### src/rtl/branch_verify_unit.sv
// Branch verification unit: checks resolved EX branches against the fetch-time
// prediction, reports a verify bus to the predictor and redirects fetch after the delay slot.
module branch_verify_unit #(
  parameter int CNT_W = 32
) (
  input  logic             clk,
  input  logic             reset,
  input  logic             flush_exc,
  input  logic             ex_valid,
  input  logic [31:0]      ex_pc,
  input  logic [2:0]       ex_br_type,
  input  logic             ex_taken,
  input  logic [31:0]      ex_target,
  input  logic             pred_taken,
  input  logic [31:0]      pred_target,
  input  logic [58:0]      pred_entry,
  input  logic             stats_clr,
  output logic             vr_ready,
  output logic [31:0]      vr_pc,
  output logic             vr_is_taken,
  output logic [31:0]      vr_correct_target,
  output logic             vr_predict_success,
  output logic [58:0]      vr_predict_entry,
  output logic             redirect_valid,
  output logic [31:0]      redirect_pc,
  output logic [CNT_W-1:0] br_count,
  output logic [CNT_W-1:0] mispred_count
);

  typedef enum logic [1:0] {IDLE, WAIT_DS, SQUASH} state_e;

  state_e           state_q, state_d;
  logic [31:0]      redirect_pc_q, redirect_pc_d;
  logic [CNT_W-1:0] br_count_q, br_count_d;
  logic [CNT_W-1:0] mispred_count_q, mispred_count_d;

  logic             vr_ready_q;
  logic [31:0]      vr_pc_q;
  logic             vr_is_taken_q;
  logic [31:0]      vr_correct_target_q;
  logic             vr_predict_success_q;
  logic [58:0]      vr_predict_entry_q;

  logic             accept;
  logic             predict_success;
  logic [31:0]      correct_target;
  logic [58:0]      entry_fixed;

  // Branches are only accepted in IDLE, so wrong-path work behind a mispredict is ignored.
  always_comb begin
    accept          = ex_valid && (ex_br_type != 3'd0) && (state_q == IDLE) && !flush_exc;
    correct_target  = ex_taken ? ex_target : (ex_pc + 32'h8);
    predict_success = (pred_taken == ex_taken) && (!ex_taken || (pred_target == ex_target));
    entry_fixed      = pred_entry;
    entry_fixed[4:2] = ex_br_type;
  end

  always_comb begin
    state_d       = state_q;
    redirect_pc_d = redirect_pc_q;
    case (state_q)
      IDLE: begin
        if (accept && !predict_success) begin
          state_d       = WAIT_DS;
          redirect_pc_d = correct_target;
        end
      end
      WAIT_DS: begin
        if (ex_valid) state_d = SQUASH;
      end
      SQUASH:  state_d = IDLE;
      default: state_d = IDLE;
    endcase
    if (flush_exc) state_d = IDLE;
  end

  // Statistics saturate rather than wrap; a clear beats a same-cycle increment.
  always_comb begin
    br_count_d      = br_count_q;
    mispred_count_d = mispred_count_q;
    if (stats_clr) begin
      br_count_d      = '0;
      mispred_count_d = '0;
    end else if (accept) begin
      if (br_count_q != '1) br_count_d = br_count_q + CNT_W'(1);
      if (!predict_success && (mispred_count_q != '1))
        mispred_count_d = mispred_count_q + CNT_W'(1);
    end
  end

  always_ff @(posedge clk) begin
    if (reset) begin
      state_q              <= IDLE;
      redirect_pc_q        <= '0;
      br_count_q           <= '0;
      mispred_count_q      <= '0;
      vr_ready_q           <= 1'b0;
      vr_pc_q              <= '0;
      vr_is_taken_q        <= 1'b0;
      vr_correct_target_q  <= '0;
      vr_predict_success_q <= 1'b0;
      vr_predict_entry_q   <= '0;
    end else begin
      state_q         <= state_d;
      redirect_pc_q   <= redirect_pc_d;
      br_count_q      <= br_count_d;
      mispred_count_q <= mispred_count_d;
      vr_ready_q      <= accept;
      if (accept) begin
        vr_pc_q              <= ex_pc;
        vr_is_taken_q        <= ex_taken;
        vr_correct_target_q  <= correct_target;
        vr_predict_success_q <= predict_success;
        vr_predict_entry_q   <= entry_fixed;
      end
    end
  end

  assign vr_ready           = vr_ready_q;
  assign vr_pc              = vr_pc_q;
  assign vr_is_taken        = vr_is_taken_q;
  assign vr_correct_target  = vr_correct_target_q;
  assign vr_predict_success = vr_predict_success_q;
  assign vr_predict_entry   = vr_predict_entry_q;
  assign redirect_valid     = (state_q == SQUASH);
  assign redirect_pc        = redirect_pc_q;
  assign br_count           = br_count_q;
  assign mispred_count      = mispred_count_q;

endmodule

### config.mk
export PLATFORM = ihp-sg13g2
export DESIGN_NAME = branch_verify_unit
export DESIGN_NICKNAME = d
export VERILOG_FILES = /design/src/rtl/branch_verify_unit.sv
export SDC_FILE = /design/constraint.sdc
export NUM_CORES = 1
export LEC_CHECK = 0
export BUFFER_PORTS_ARGS = -buffer_cell sg13g2_buf_4
export CAP_MARGIN = 40
export CELL_PAD_IN_SITES_DETAIL_PLACEMENT = 2
export CELL_PAD_IN_SITES_GLOBAL_PLACEMENT = 2
export CORE_ASPECT_RATIO = 0.9
export CORE_MARGIN = 20
export CORE_UTILIZATION = 30
export DETAILED_ROUTE_END_ITERATION = 6
export GPL_ROUTABILITY_DRIVEN = 0
export HOLD_SLACK_MARGIN = 0.15
export PLACE_DENSITY_LB_ADDON = 0.1
export SYNTH_ARGS = -nofsm -noshare
export SYNTH_HDL_FRONTEND = slang
export SYNTH_SLANG_ARGS = --single-unit
### constraint.sdc
create_clock -name clk -period 1.5 [get_ports clk]
set_input_delay 0.225 -clock clk [delete_from_list [all_inputs] [get_ports clk]]
set_output_delay 0.225 -clock clk [all_outputs]
set_load 0.01 [all_outputs]
; Yosys cells after proc, flatten, opt, wreduce, memory -nomap -nowiden
; Cells that the tools add are included.
[totals]
regBits = 224
latchBits = 0
ram_bits = 0
rom_bits = 0
input_bits = 165
elab_cells = 43
memories = 0
[classes]
addsub = 3
multipliers = 0
n_div = 0
order_cmp = 0
eq_ne = 8
shifts = 0
n_mux = 4
bitwise = 0
n_reduce_logical = 18
[op_table]
columns = operator, n
row1 = $add A32 B1 Y32 const B, 2
row2 = $ne A32 B32 Y1 const B, 2
row3 = $add A32 B4 Y32 const B, 1
row4 = $eq A32 B32 Y1, 1
row5 = $mux W32, 1
row6 = $reduce_and A2 Y1, 4
row7 = $logic_and A1 B1 Y1, 6
row8 = $mux W2, 2
row9 = $pmux W2 S2, 1
row10 = $reduce_or A2 Y1, 2
row11 = $logic_not A1 Y1, 3
row12 = $reduce_bool A3 Y1, 1
row13 = $eq A2 B1 Y1 const B, 1
row14 = $eq A2 B2 Y1 const B, 1
row15 = $logic_not A2 Y1, 1
row16 = $ne A2 B1 Y1 const B, 1
row17 = $ne A2 B2 Y1 const B, 1
row18 = $eq A1 B1 Y1, 1
row19 = $logic_or A1 B1 Y1, 1

; Longest topological paths before layout
; Gate-level depths: netlist of the first run.
[depth]
depth_word = 7
depth_mapped = 11

; Worst setup path before layout of the first run
; OpenSTA, ideal clock, no wires.
[synth_path]
path_type = register -> register
from = reg mispred_count_q[1] (netlist: mispred_count[1])
to = reg mispred_count_q[21] (netlist: mispred_count[21])
setup_ps = 127
arrival_time_ps = 1407
required_ps = 1373
slack_ps = -35
path_stages_with_launch = 11
n_path_buf = 4
synth_period_minus_slack_ps = 1535
path_cell_list = dfrbpq_1 > nand4_1 > buf_4 > nor4_2 > and3_1 > buf_8 > nand4_1 > buf_4 > buf_8 > or4_1 > o21ai_1
[synth_between]
elab_chain_len = 3
elab_cells_between_ends = 4
[synth_rtl]
columns = item, line
row1 = from (decl), 35  ; logic [CNT_W-1:0] mispred_count_q, mispred_count_d;
row2 = from (signal assigned), 107  ; mispred_count_q <= mispred_count_d;
row3 = "parallel branches: the longest is 3 deep, another holds $add A32 B1 Y32", --
; Parallel ways; which one is timed is not known.
; A chain may end at the register's enable or synchronous reset.

; Worst setup path in the final report of the first run
[layout_path]
from = in ex_target[20]
to = reg mispred_count_q[7] (netlist: mispred_count[7])
[layout_between]
elab_chain_len = 6
[layout_rtl]
columns = item, line
row1 = from (decl), 13  ; input logic [31:0] ex_target,
row2 = $eq A32 B32 Y1, 53  ; predict_success = (pred_taken == ex_taken) && (!ex_taken || (pred_target == ex_target));
row3 = $logic_or A1 B1 Y1, 53
row4 = $logic_and A1 B1 Y1, 53
row5 = $logic_not A1 Y1, 86  ; if (!predict_success && (mispred_count_q != '1))
row6 = $logic_and A1 B1 Y1, 86
row7 = $reduce_and A2 Y1 (no line), --
; Every way passes these cells.

==> results.sh, run 1 <==
export IMPL_synth_top_area_share=0.537
export IMPL_ys_ff_latch=224
export IMPL_overflow=0
export IMPL_htreeDepth=2
export IMPL_port_buffers=384
export IMPL_setup_ws_ns=-0.231
export IMPL_rsz0062_at_grt="true"
export IMPL_powerDensity_nw_per_um2=453
export IMPL_ir_drop_v=0.0323
export IMPL_dieWidth_um=315
export IMPL_synth_warnings=1
export IMPL_yosys_top_cells_area="dfrbpq_1 54%, nand2_1 11%, a21oi_1 6.9%"
export IMPL_clk_pin_slew_ns=0.03
export IMPL_reg2regPathDepth=7
export IMPL_power_leakage_nw=2320
export IMPL_reg2reg_from="mispred_count[9]"
export IMPL_finalClockSkew_ns=0.0126
export IMPL_fill_cells=4247
export IMPL_grt_antenna_before_repair=0
export IMPL_critPathLaunchType="input port"
export IMPL_antennaDiodeCount=0
export IMPL_combPwrFrac=0.107
export IMPL_power_switching_mw=2.68
export IMPL_min_period_over_period=1.15
export IMPL_min_path_cells=4
export IMPL_drc=0
export IMPL_endpoint_kind="flop"
export IMPL_row_count=64
export IMPL_worstMarginPinSlew_ns=0.389
export IMPL_synth_top_area_cell="dfrbpq_1"
export IMPL_io_pins=388
export IMPL_cts_buffers=33
export IMPL_synthCells=1256
export IMPL_route_final_wire_length_mm=70.4
export IMPL_ant_nets=0
export IMPL_crit_fanout=4
export IMPL_synth_area_um2=20400
export IMPL_violations="setup timing"
export IMPL_syn_avg_cell_area_um2=16.3
export IMPL_layout_common_cells="399 x buf_4, 303 x nand2_1, 224 x dfrbpq_1, 224 x tiehi, 215 x buf_1"
export IMPL_ys_seq_area_frac=0.537
export IMPL_power_frac_seq=0.569
export IMPL_fmax_mhz=578
export IMPL_ys_types=34
export IMPL_syn2layout_area_growth_pct=59.5
export IMPL_hold_violations=0
export IMPL_grt_pass1_vias=12589
export IMPL_fin_util=0.490
export IMPL_internal_power_mw=12.1
export IMPL_period_needed_ns=1.73
export IMPL_cts_buffer_depth=3
export IMPL_layout_nets=2328
export IMPL_setup_viol=66
export IMPL_startpoint="ex_target[20]"
export IMPL_first_pass_iters=4
export IMPL_drt_iter0_drc=344
export IMPL_clock_latency_ns=0.32
export IMPL_dieArea_um2=90700
export IMPL_arrival_ns=1.93
export IMPL_pwr_share_clk=0.324
export IMPL_drive_gt1_frac=0.255
export IMPL_hpwlAfterDp_mm=56.6
export IMPL_outcome="finished, violations left"
export IMPL_maxCapViolCount=0
export IMPL_relSlewSlack=0.845
export IMPL_fanout_violations=0
export IMPL_grt_usage=0.0993
export IMPL_stdcell_area_um2=32600
export IMPL_tritoncts="done"
export IMPL_vias=11188
export IMPL_hold_start="ex_pc[18]"
export IMPL_route_detailed_wl_per_inst_um=32.6
export IMPL_start_util=0.307
export IMPL_hold_class="input port to flop"
export IMPL_grt_max_degree=9
export IMPL_tapCellCount=0
export IMPL_grt_pass1_wl_mm=102
export IMPL_place_area_um2=29200
export IMPL_worstSetupPathType="input port to flop"
export IMPL_seq_area_um2=11000
export IMPL_core_area_um2=66500
export IMPL_cts_sinks=224
export IMPL_multi_input_area_um2=8900
export IMPL_drv_slew=0
export IMPL_layout_commonest_cell="buf_4"
export IMPL_swShare=0.181
export IMPL_clk_root_buffer_cell="buf_8"
export IMPL_cp_required_ns=1.69
export IMPL_die_h_um=288
export IMPL_vias_per_cell=5.18
## sequential cells by signal, indices dropped and copies added, names as in the netlist
name and cells:
mispred_count 32, vr_correct_target 32, vr_predict_success 1, vr_ready 1
state_q 2, vr_predict_entry 59, vr_is_taken 1, br_count 32
vr_pc 32, redirect_pc 32
## critical path, stage by stage
cell	delay, ns
buf_16	0.06
xnor2_1	0.29
nand4_1	0.44
nor4_2	0.17
nand3_1	0.15
buf_4	0.13
and2_2	0.13
buf_2	0.11
nand4_1	0.06
mux2_1	0.16
## power by group through the flow
stage / registers [mW] / logic (mW) / clock network [mW]
2_1_floorplan: 8.50 / 0.459 / 0
3_3_place_gp: 8.47 / 1.32 / 0
3_5_place_dp: 8.48 / 1.35 / 0
4_1_cts: 8.41 / 1.53 / 4.83
5_1_grt: 8.42 / 1.72 / 5.05
6_report: 8.41 / 1.58 / 4.78
## cell families after synthesis
logic type,Yosys count,share of synthesized area
AND/OR/NAND/NOR,608,0.248
flip-flops,224,0.537
AO/OA/AOI/OAI,201,0.0901
buffers and inverters,110,0.0418
XOR/XNOR,92,0.0653
multiplexers,20,0.0177
other,1,0.000355
## cell usage after synthesis, drive strengths merged
cell type / instances
or2: 4
inv: 15
nand4: 40
and3: 6
buf: 95
nand2: 325
a22oi: 3
nand2b: 14
and4: 11
o21ai: 40
xnor2: 60
a21oi: 156
xor2: 32
dfrbpq: 224
or4: 3
tiehi: 1
nor4: 10
nor3: 31
nor2: 89
nor2b: 7
a21o: 2
and2: 16
nand3b: 1
or3: 12
nand3: 39
mux2: 20
## path summary, 6_finish.rpt
kind | endpoint | slack [ns]
worst max-delay path | mispred_count[7] | -0.23
worst min-delay path | vr_pc[18] | 0.19
worst max register to register | mispred_count[22] | -0.14
worst min register to register | redirect_pc[10] | 0.29
## through the flow
step / std cells / worst slack [ns] / hold WS [ns] / setup TNS, ns / power, mW
detailed placement: 2038 / -0.741 / 0.293 / -58.52 / 9.83
finish: 2161 / -0.231 / 0.186 / -11.44 / 14.8
global placement: 2038 / -0.762 / 0.289 / -56.50 / 9.80
CTS: 2154 / -0.337 / 0.153 / -19.09 / 14.8
floorplan: 1479 / 0.00175 / 0.300 / 0 / 8.95
global route: 2161 / -0.429 / 0.156 / -24.71 / 15.2
## final cells by class
type,instances,area share
clock buffers,33,0.0426
tie cells,224,0.0498
inverters,15,0.00250
flip-flops and latches,224,0.336
multi-input cells,921,0.273
repair buffers,744,0.296
## repair_timing
item,CTS,global route
hold buffers,78,0
setup endpoints to repair,79,132
setup buffers,5,7
gates resized for setup,42,56
endpoints found under the hold margin,78,0
pin swaps,20,33
## routing by layer
layer / vias to the layer above / wire, µm / track usage
Metal1: 5972 / - / -
Metal2: 5155 / 39400 / 0.254
Metal3: 61 / 30400 / 0.154
Metal4: 0 / 644 / 0
Metal5: - / 0 / 0
No activity file was read; power rests on OpenSTA's default activity.
==> run 2: changes to the inputs <==
- ABC_AREA: default -> 1
- CORE_UTILIZATION: 30 -> 29
- CTS_CLUSTER_DIAMETER: default -> 40
- CTS_CLUSTER_SIZE: default -> 8
==> run 2 against run 1 <==
Net effect: the flow finishes with violations (fanout limit, setup timing); wire length increased by 29%; setup slack got worse by 0.77 ns; count of clock-buffer cells in the layout increased by 58; via count increased by 24%; non-clock buffer count increased by 248; total power increased by 50%; flip-flop and latch count unchanged; sequential share of layout area decreased by 5.0 points; synthesized cell count increased by 3.6%; final cell count increased by 19%; critical path type is now flop to flop; largest power group is now clock.
==> results.sh, run 2 <==
export IMPL_hold_start="ex_pc[22]"
export IMPL_ys_types=30
export IMPL_clock_latency_ns=0.41
export IMPL_route_final_wire_length_mm=90.9
export IMPL_outcome="finished, violations left"
export IMPL_port_buffers=384
export IMPL_worst_path_buf_inv=3
export IMPL_synth_top_area_share=0.548
export IMPL_vias=13872
export IMPL_route_detailed_wl_per_inst_um=35.4
export IMPL_drv_slew=0
export IMPL_crit_fanout=6
export IMPL_reg2reg_from="mispred_count[1]"
export IMPL_cpMostUsedCell="nor2_2"
export IMPL_synthCells=1301
export IMPL_synth_most_common_cell="dfrbpq_1"
export IMPL_period_needed_ns=2.50
export IMPL_wl_metal2_mm=53.7
export IMPL_maxCapViolCount=0
export IMPL_vias_per_cell=5.41
export IMPL_arrival_ns=2.77
export IMPL_drive_gt1_frac=0.321
export IMPL_dieArea_um2=91700
export IMPL_htreeDepth=4
export IMPL_whs_endpoint="vr_pc[22]"
export IMPL_relSlewSlack=0.890
export IMPL_r2r_setup_slack_ns=-1.00
export IMPL_violations="fanout limit, setup timing"
export IMPL_grt_pass1_wl_mm=127
export IMPL_antennaDiodeCount=0
export IMPL_synth_top_area_cell="dfrbpq_1"
export IMPL_layout_commonest_cell="buf_1"
export IMPL_critPathLaunchType="flop"
export IMPL_endpoint_kind="flop"
export IMPL_layout_common_cells="400 x buf_1, 392 x buf_4, 224 x tiehi"
export IMPL_grt_usage=0.124
export IMPL_syn_avg_cell_area_um2=15.4
export IMPL_dr_wl_metal3_mm=34.0
export IMPL_worstMarginPinSlew_ns=0.275
export IMPL_cp_required_ns=1.77
export IMPL_dpl_cell_count=2175
export IMPL_cp_top_family="simple AND/OR/NAND/NOR gates"
export IMPL_first_pass_iters=5
export IMPL_fmax_mhz=400
export IMPL_grt_antenna_before_repair=0
export IMPL_start_util=0.295
export IMPL_cts_sinks=224
export IMPL_route_metal4_wl_mm=3.17
export IMPL_tapCellCount=0
export IMPL_syn2layout_area_growth_pct=91.3
export IMPL_hold_class="input port to flop"
export IMPL_io_pins=388
export IMPL_cts_buffer_depth=3
export IMPL_core_area_um2=67900
export IMPL_powerDensity_nw_per_um2=577
export IMPL_grt_pass1_vias=14935
export IMPL_drc=0
export IMPL_total_power_mw=22.1
export IMPL_row_count=65
export IMPL_rsz0062_at_grt="true"
export IMPL_finalClockSkew_ns=0.0170
export IMPL_yosys_top_cells_area="dfrbpq_1 55%, a21oi_1 9.2%, o21ai_1 9.2%"
export IMPL_power_leakage_nw=2180
export IMPL_largest_register_ffs=59
export IMPL_hold_violations=0
export IMPL_die_h_um=289
export IMPL_layout_nets=2688
export IMPL_crit_chain="nand2_2 > nor2_2 > nand2_2 > nor2b_2 > nand2_2 > buf_8 > nor2_2 > nand2_2 > nor2_2 > and2_2 > nand4_1 > nor3_2 > and3_2 > nand3_1 > nor2_2 > nor2_2 > buf_8 > buf_8 > o21ai_1 > a21oi_1"
export IMPL_fanout_violations=1
export IMPL_netlist_top_cells_count="224 x dfrbpq_1, 202 x a21oi_1, 202 x o21ai_1"
export IMPL_reg2regPathDepth=20
export IMPL_dieWidth_um=317
export IMPL_top_layer="Metal4"
export IMPL_ys_seq_area_frac=0.548
export IMPL_cts_buffers=79
export IMPL_tritoncts="done"
export IMPL_grt_max_degree=17
export IMPL_setup_viol=167
export IMPL_cp_slowest_stage_delay_ns=0.19
export IMPL_fill_cells=4097
export IMPL_synth_area_um2=20000
export IMPL_synth_warnings=1
export IMPL_drt_iter0_drc=834
export IMPL_ys_ff_latch=224
export IMPL_overflow=0
export IMPL_critical_path_depth=20
export IMPL_min_path_cells=4
export IMPL_clk_root_buffer_cell="buf_8"
export IMPL_worstSetupPathType="flop to flop"
export IMPL_synth_flop_cell="dfrbpq_1"
export IMPL_ir_drop_v=0.0227
export IMPL_slowest_stage="dfrbpq_2"
export IMPL_clk_pin_slew_ns=0.02
export IMPL_r2r_end="mispred_count[0]"
export IMPL_setup_ws_ns=-1.00
export IMPL_ant_nets=0
export IMPL_min_period_over_period=1.67
export IMPL_fin_cells=2565
export IMPL_hpwlAfterDp_mm=57.9
export IMPL_setup_tns_ns=-64.16
[run 2: power by group]
part	internal, mW	switching, mW	total, mW
clock network	8.27	3.20	11.5
logic	1.04	1.00	2.04
registers	8.46	0.129	8.59
[run 2: through the flow]
stage | setup WS, ns | hold WS, ns | util | cell area (µm²)
final | -1.00 | 0.181 | 0.564 | 38300
after global routing | -1.13 | 0.170 | 0.564 | 38300
after CTS | -0.617 | 0.153 | 0.546 | 37100
after detailed placement | -0.758 | 0.282 | 0.437 | 29700
after global placement | -0.711 | 0.278 | 0.437 | 29700
after floorplan | -0.458 | 0.279 | - | 21900
[run 2: final cells by class]
cell class | instances | area (µm²) | area share
inverters | 199 | 1150 | 0.0300
repair buffers | 992 | 12300 | 0.321
flip-flops and latches | 224 | 11000 | 0.287
tie cells | 224 | 1630 | 0.0424
clock buffers | 91 | 3860 | 0.101
multi-input cells | 803 | 8150 | 0.213
clock inverters | 32 | 216 | 0.00564
[run 2: logic make-up after synthesis]
kind of cell,Yosys count,synth area share
buffers and inverters,273,0.0845
and+or+nand+nor,340,0.145
DFF,224,0.548
other,1,0.000362
xor gates and xnor gates,34,0.0246
AOI/OAI and AO/OA,429,0.197
[run 2: layer usage]
| metal | vias to the layer above | GRT usage |
|---|---|---|
| Metal4 | 0 | 0.00878 |
| Metal5 | - | 0 |
| Metal3 | 280 | 0.169 |
| Metal1 | 6776 | - |
| Metal2 | 6816 | 0.336 |
[run 2: worst max path at each step]
| stage | to | slack (ns) | from |
|---|---|---|---|
| after floorplan | mispred_count[29] | -0.46 | mispred_count[0] |
| after global placement | vr_correct_target[31] | -0.71 | ex_pc[5] |
| after detailed placement | vr_correct_target[29] | -0.76 | ex_pc[5] |
| after CTS | mispred_count[30] | -0.62 | mispred_count[1] |
| after global routing | mispred_count[0] | -1.13 | mispred_count[0] |
| final | mispred_count[0] | -1.00 | mispred_count[1] |
[run 2: what timing repair did]
item / in CTS / in global routing
hold buffers: 90 / 2
setup buffers: 205 / 67
cloned: 0 / 0
hold endpoints to repair: 88 / 2
setup endpoints to repair: 192 / 178
resized for setup: 116 / 166
pin swaps: 56 / 102
[run 2: worst reg2reg max path: stages, from the launching register on]
cell and delay [ns]:
dfrbpq_2 0.19, nand2_2 0.07, nor2_2 0.10, nand2_2 0.09, nor2b_2 0.08, nand2_2 0.09
buf_8 0.10, nor2_2 0.08, nand2_2 0.09, nor2_2 0.09, and2_2 0.13, nand4_1 0.14
nor3_2 0.15, and3_2 0.18, nand3_1 0.11, nor2_2 0.10, nor2_2 0.08, buf_8 0.12
buf_8 0.09, o21ai_1 0.19, a21oi_1 0.11
==> run 3: changes to the inputs <==
--- a/config.mk
+++ b/config.mk
@@ -8,5 +8,4 @@
 export ABC_AREA = 1
 export BUFFER_PORTS_ARGS = -buffer_cell sg13g2_buf_4
-export CAP_MARGIN = 40
 export CELL_PAD_IN_SITES_DETAIL_PLACEMENT = 2
 export CELL_PAD_IN_SITES_GLOBAL_PLACEMENT = 2
==> constraint.sdc (replaced) <==
create_clock -name clk -period 1.5 [get_ports clk]
set_input_delay 0.225 -clock clk [delete_from_list [all_inputs] [get_ports clk]]
set_output_delay 0.225 -clock clk [all_outputs]
set_load 0.05 [all_outputs]
==> run 3 against run 2 <==
Net effect: the flow still finishes with violations (fanout limit, setup timing); utilization increased by 0.97 points; final cell count increased by 2.8%; total power increased by 1.8%; fmax decreased by 8.9%; register-to-register slack got worse by 0.24 ns.
==> results.sh, run 3 (same netlist as run 2, synthesis figures left out) <==
export IMPL_ant_nets=0
export IMPL_place_area_um2=29900
export IMPL_reg2regPathDepth=31
export IMPL_fanout_violations=1
export IMPL_r2r_end="mispred_count[3]"
export IMPL_die_h_um=289
export IMPL_dr_wl_metal3_mm=35.6
export IMPL_route_final_wire_length_mm=96.8
export IMPL_arrival_ns=3.02
export IMPL_powerDensity_nw_per_um2=578
export IMPL_hold_class="input port to flop"
export IMPL_startpoint="mispred_count[0]"
export IMPL_grt_pass1_wl_mm=126
export IMPL_layout_commonest_cell="buf_1"
export IMPL_row_count=65
export IMPL_reg2reg_from="mispred_count[0]"
export IMPL_maxCapViolCount=0
export IMPL_setup_viol=107
export IMPL_grt_use_metal2=0.331
export IMPL_violations="fanout limit, setup timing"
export IMPL_r2r_setup_slack_ns=-1.24
export IMPL_power_leakage_nw=2160
export IMPL_layout_common_cells="457 x buf_1, 387 x buf_4, 224 x tiehi"
export IMPL_endpoint_kind="flop"
export IMPL_syn2layout_area_growth_pct=94.6
export IMPL_drive_gt1_frac=0.313
export IMPL_critPathLaunchType="flop"
export IMPL_min_path_cells=4
export IMPL_grtUsagemetal4=0.00633
export IMPL_vias=14571
export IMPL_grtUsagemetal3=0.168
export IMPL_largest_register_ffs=59
export IMPL_finalClockSkew_ns=0.0140
export IMPL_relSlewSlack=0.872
export IMPL_stdcell_area_um2=39000
export IMPL_busiest_layer="Metal2"
export IMPL_grt_antenna_before_repair=0
export IMPL_start_util=0.295
export IMPL_worstSetupPathType="flop to flop"
export IMPL_vias_per_cell=5.53
export IMPL_dieWidth_um=317
export IMPL_cp_slowest_stage_delay_ns=0.20
export IMPL_antennaDiodeCount=0
export IMPL_cp_top_family="buffers and inverters"
export IMPL_tapCellCount=0
export IMPL_setup_ws_ns=-1.24
export IMPL_outcome="finished, violations left"
export IMPL_critical_path_depth=31
export IMPL_route_detailed_wl_per_inst_um=36.7
export IMPL_whs_endpoint="vr_correct_target[6]"
export IMPL_cts_buffers=79
export IMPL_grt_usage=0.122
export IMPL_cp_required_ns=1.77
export IMPL_io_pins=388
export IMPL_hpwlAfterDp_mm=57.9
export IMPL_period_needed_ns=2.74
export IMPL_worst_path_buf_inv=27
export IMPL_cts_sinks=224
export IMPL_clk_root_buffer_cell="buf_8"
export IMPL_wl_metal2_mm=57.7
export IMPL_ir_drop_v=0.0144
export IMPL_rsz0062_at_grt="true"
export IMPL_dieArea_um2=91700
export IMPL_htreeDepth=4
export IMPL_route_metal4_wl_mm=3.53
export IMPL_first_pass_iters=5
export IMPL_clock_latency_ns=0.41
export IMPL_slowest_stage="dfrbpq_2"
export IMPL_setup_tns_ns=-62.04
export IMPL_crit_fanout=2
export IMPL_cpMostUsedCell="buf_1"
export IMPL_overflow=0
export IMPL_min_period_over_period=1.83
export IMPL_worstMarginPinSlew_ns=0.321
export IMPL_cts_buffer_depth=3
export IMPL_hold_violations=0
export IMPL_drv_slew=0
export IMPL_place_worst_setup_slack_ns=-0.746
export IMPL_clk_pin_slew_ns=0.02
export IMPL_port_buffers=384
export IMPL_grt_max_degree=17
export IMPL_hold_start="ex_target[6]"
export IMPL_tritoncts="done"
export IMPL_drt_iter0_drc=949
export IMPL_fmax_mhz=364
export IMPL_core_area_um2=67900
export IMPL_grt_pass1_vias=14817
export IMPL_drc=0
export IMPL_layout_nets=2764
==> run 3: cell types whose count changed in the layout (fill, tap and decap cells not counted), moves of 5 or more <==
cell	before	now
a21oi_1	161	166
a21oi_2	41	36
buf_1	400	457
buf_16	98	106
buf_2	53	71
buf_4	392	387
buf_8	50	44
nor3_1	11	16
nor3_2	29	24
==> run 3: worst min-delay path, cell delays in order <==
cell	delay (ns)
buf_4	0.07
buf_1	0.07
a22oi_1	0.13
a21oi_1	0.08
==> run 3: cell type report <==
class,count,area [µm²]
clock inverter,30,209
fill,4045,29000
clock buffer,88,3810
multi-input combinational,803,8050
inverter,199,1170
sequential,224,11000
timing repair buffer,1068,13100
tie,224,1630
==> run 3: worst max path at each step <==
stage / to
final: mispred_count[3]
after global routing: mispred_count[3]
after CTS: br_count[11]
after detailed placement: redirect_pc[28]
after global placement: vr_correct_target[31]
after floorplan: mispred_count[29]
==> run 3: per-stage QoR <==
stage | util | std cells | total power, mW | hold slack (ns)
4_1_cts | 0.546 | 2552 | 22.0 | 0.160
5_1_grt | 0.574 | 2636 | 23.0 | 0.175
3_3_place_gp | 0.440 | 2183 | 10.6 | 0.277
6_report | 0.574 | 2636 | 22.5 | 0.201
3_5_place_dp | 0.440 | 2183 | 10.7 | 0.281
2_1_floorplan | - | 1524 | 9.58 | 0.279
==> run 3: per-layer routing <==
metal | vias up | part of all wire
Metal1 | 6924 | -
Metal2 | 7288 | 0.60
Metal3 | 353 | 0.37
Metal4 | 6 | 0.036
Metal5 | - | 0.00030
==> run 3: power by group <==
group	internal (mW)	switching, mW
clock network	8.17	3.22
registers	8.46	0.138
logic	1.08	1.43
==> run 3: timing repair <==
| action | CTS | global route |
|---|---|---|
| endpoints found under the setup margin | 133 | 182 |
| pin swaps | 70 | 103 |
| gates resized for setup | 97 | 163 |
| hold buffers | 90 | 2 |
| endpoints found under the hold margin | 92 | 3 |
| setup buffers | 212 | 141 |
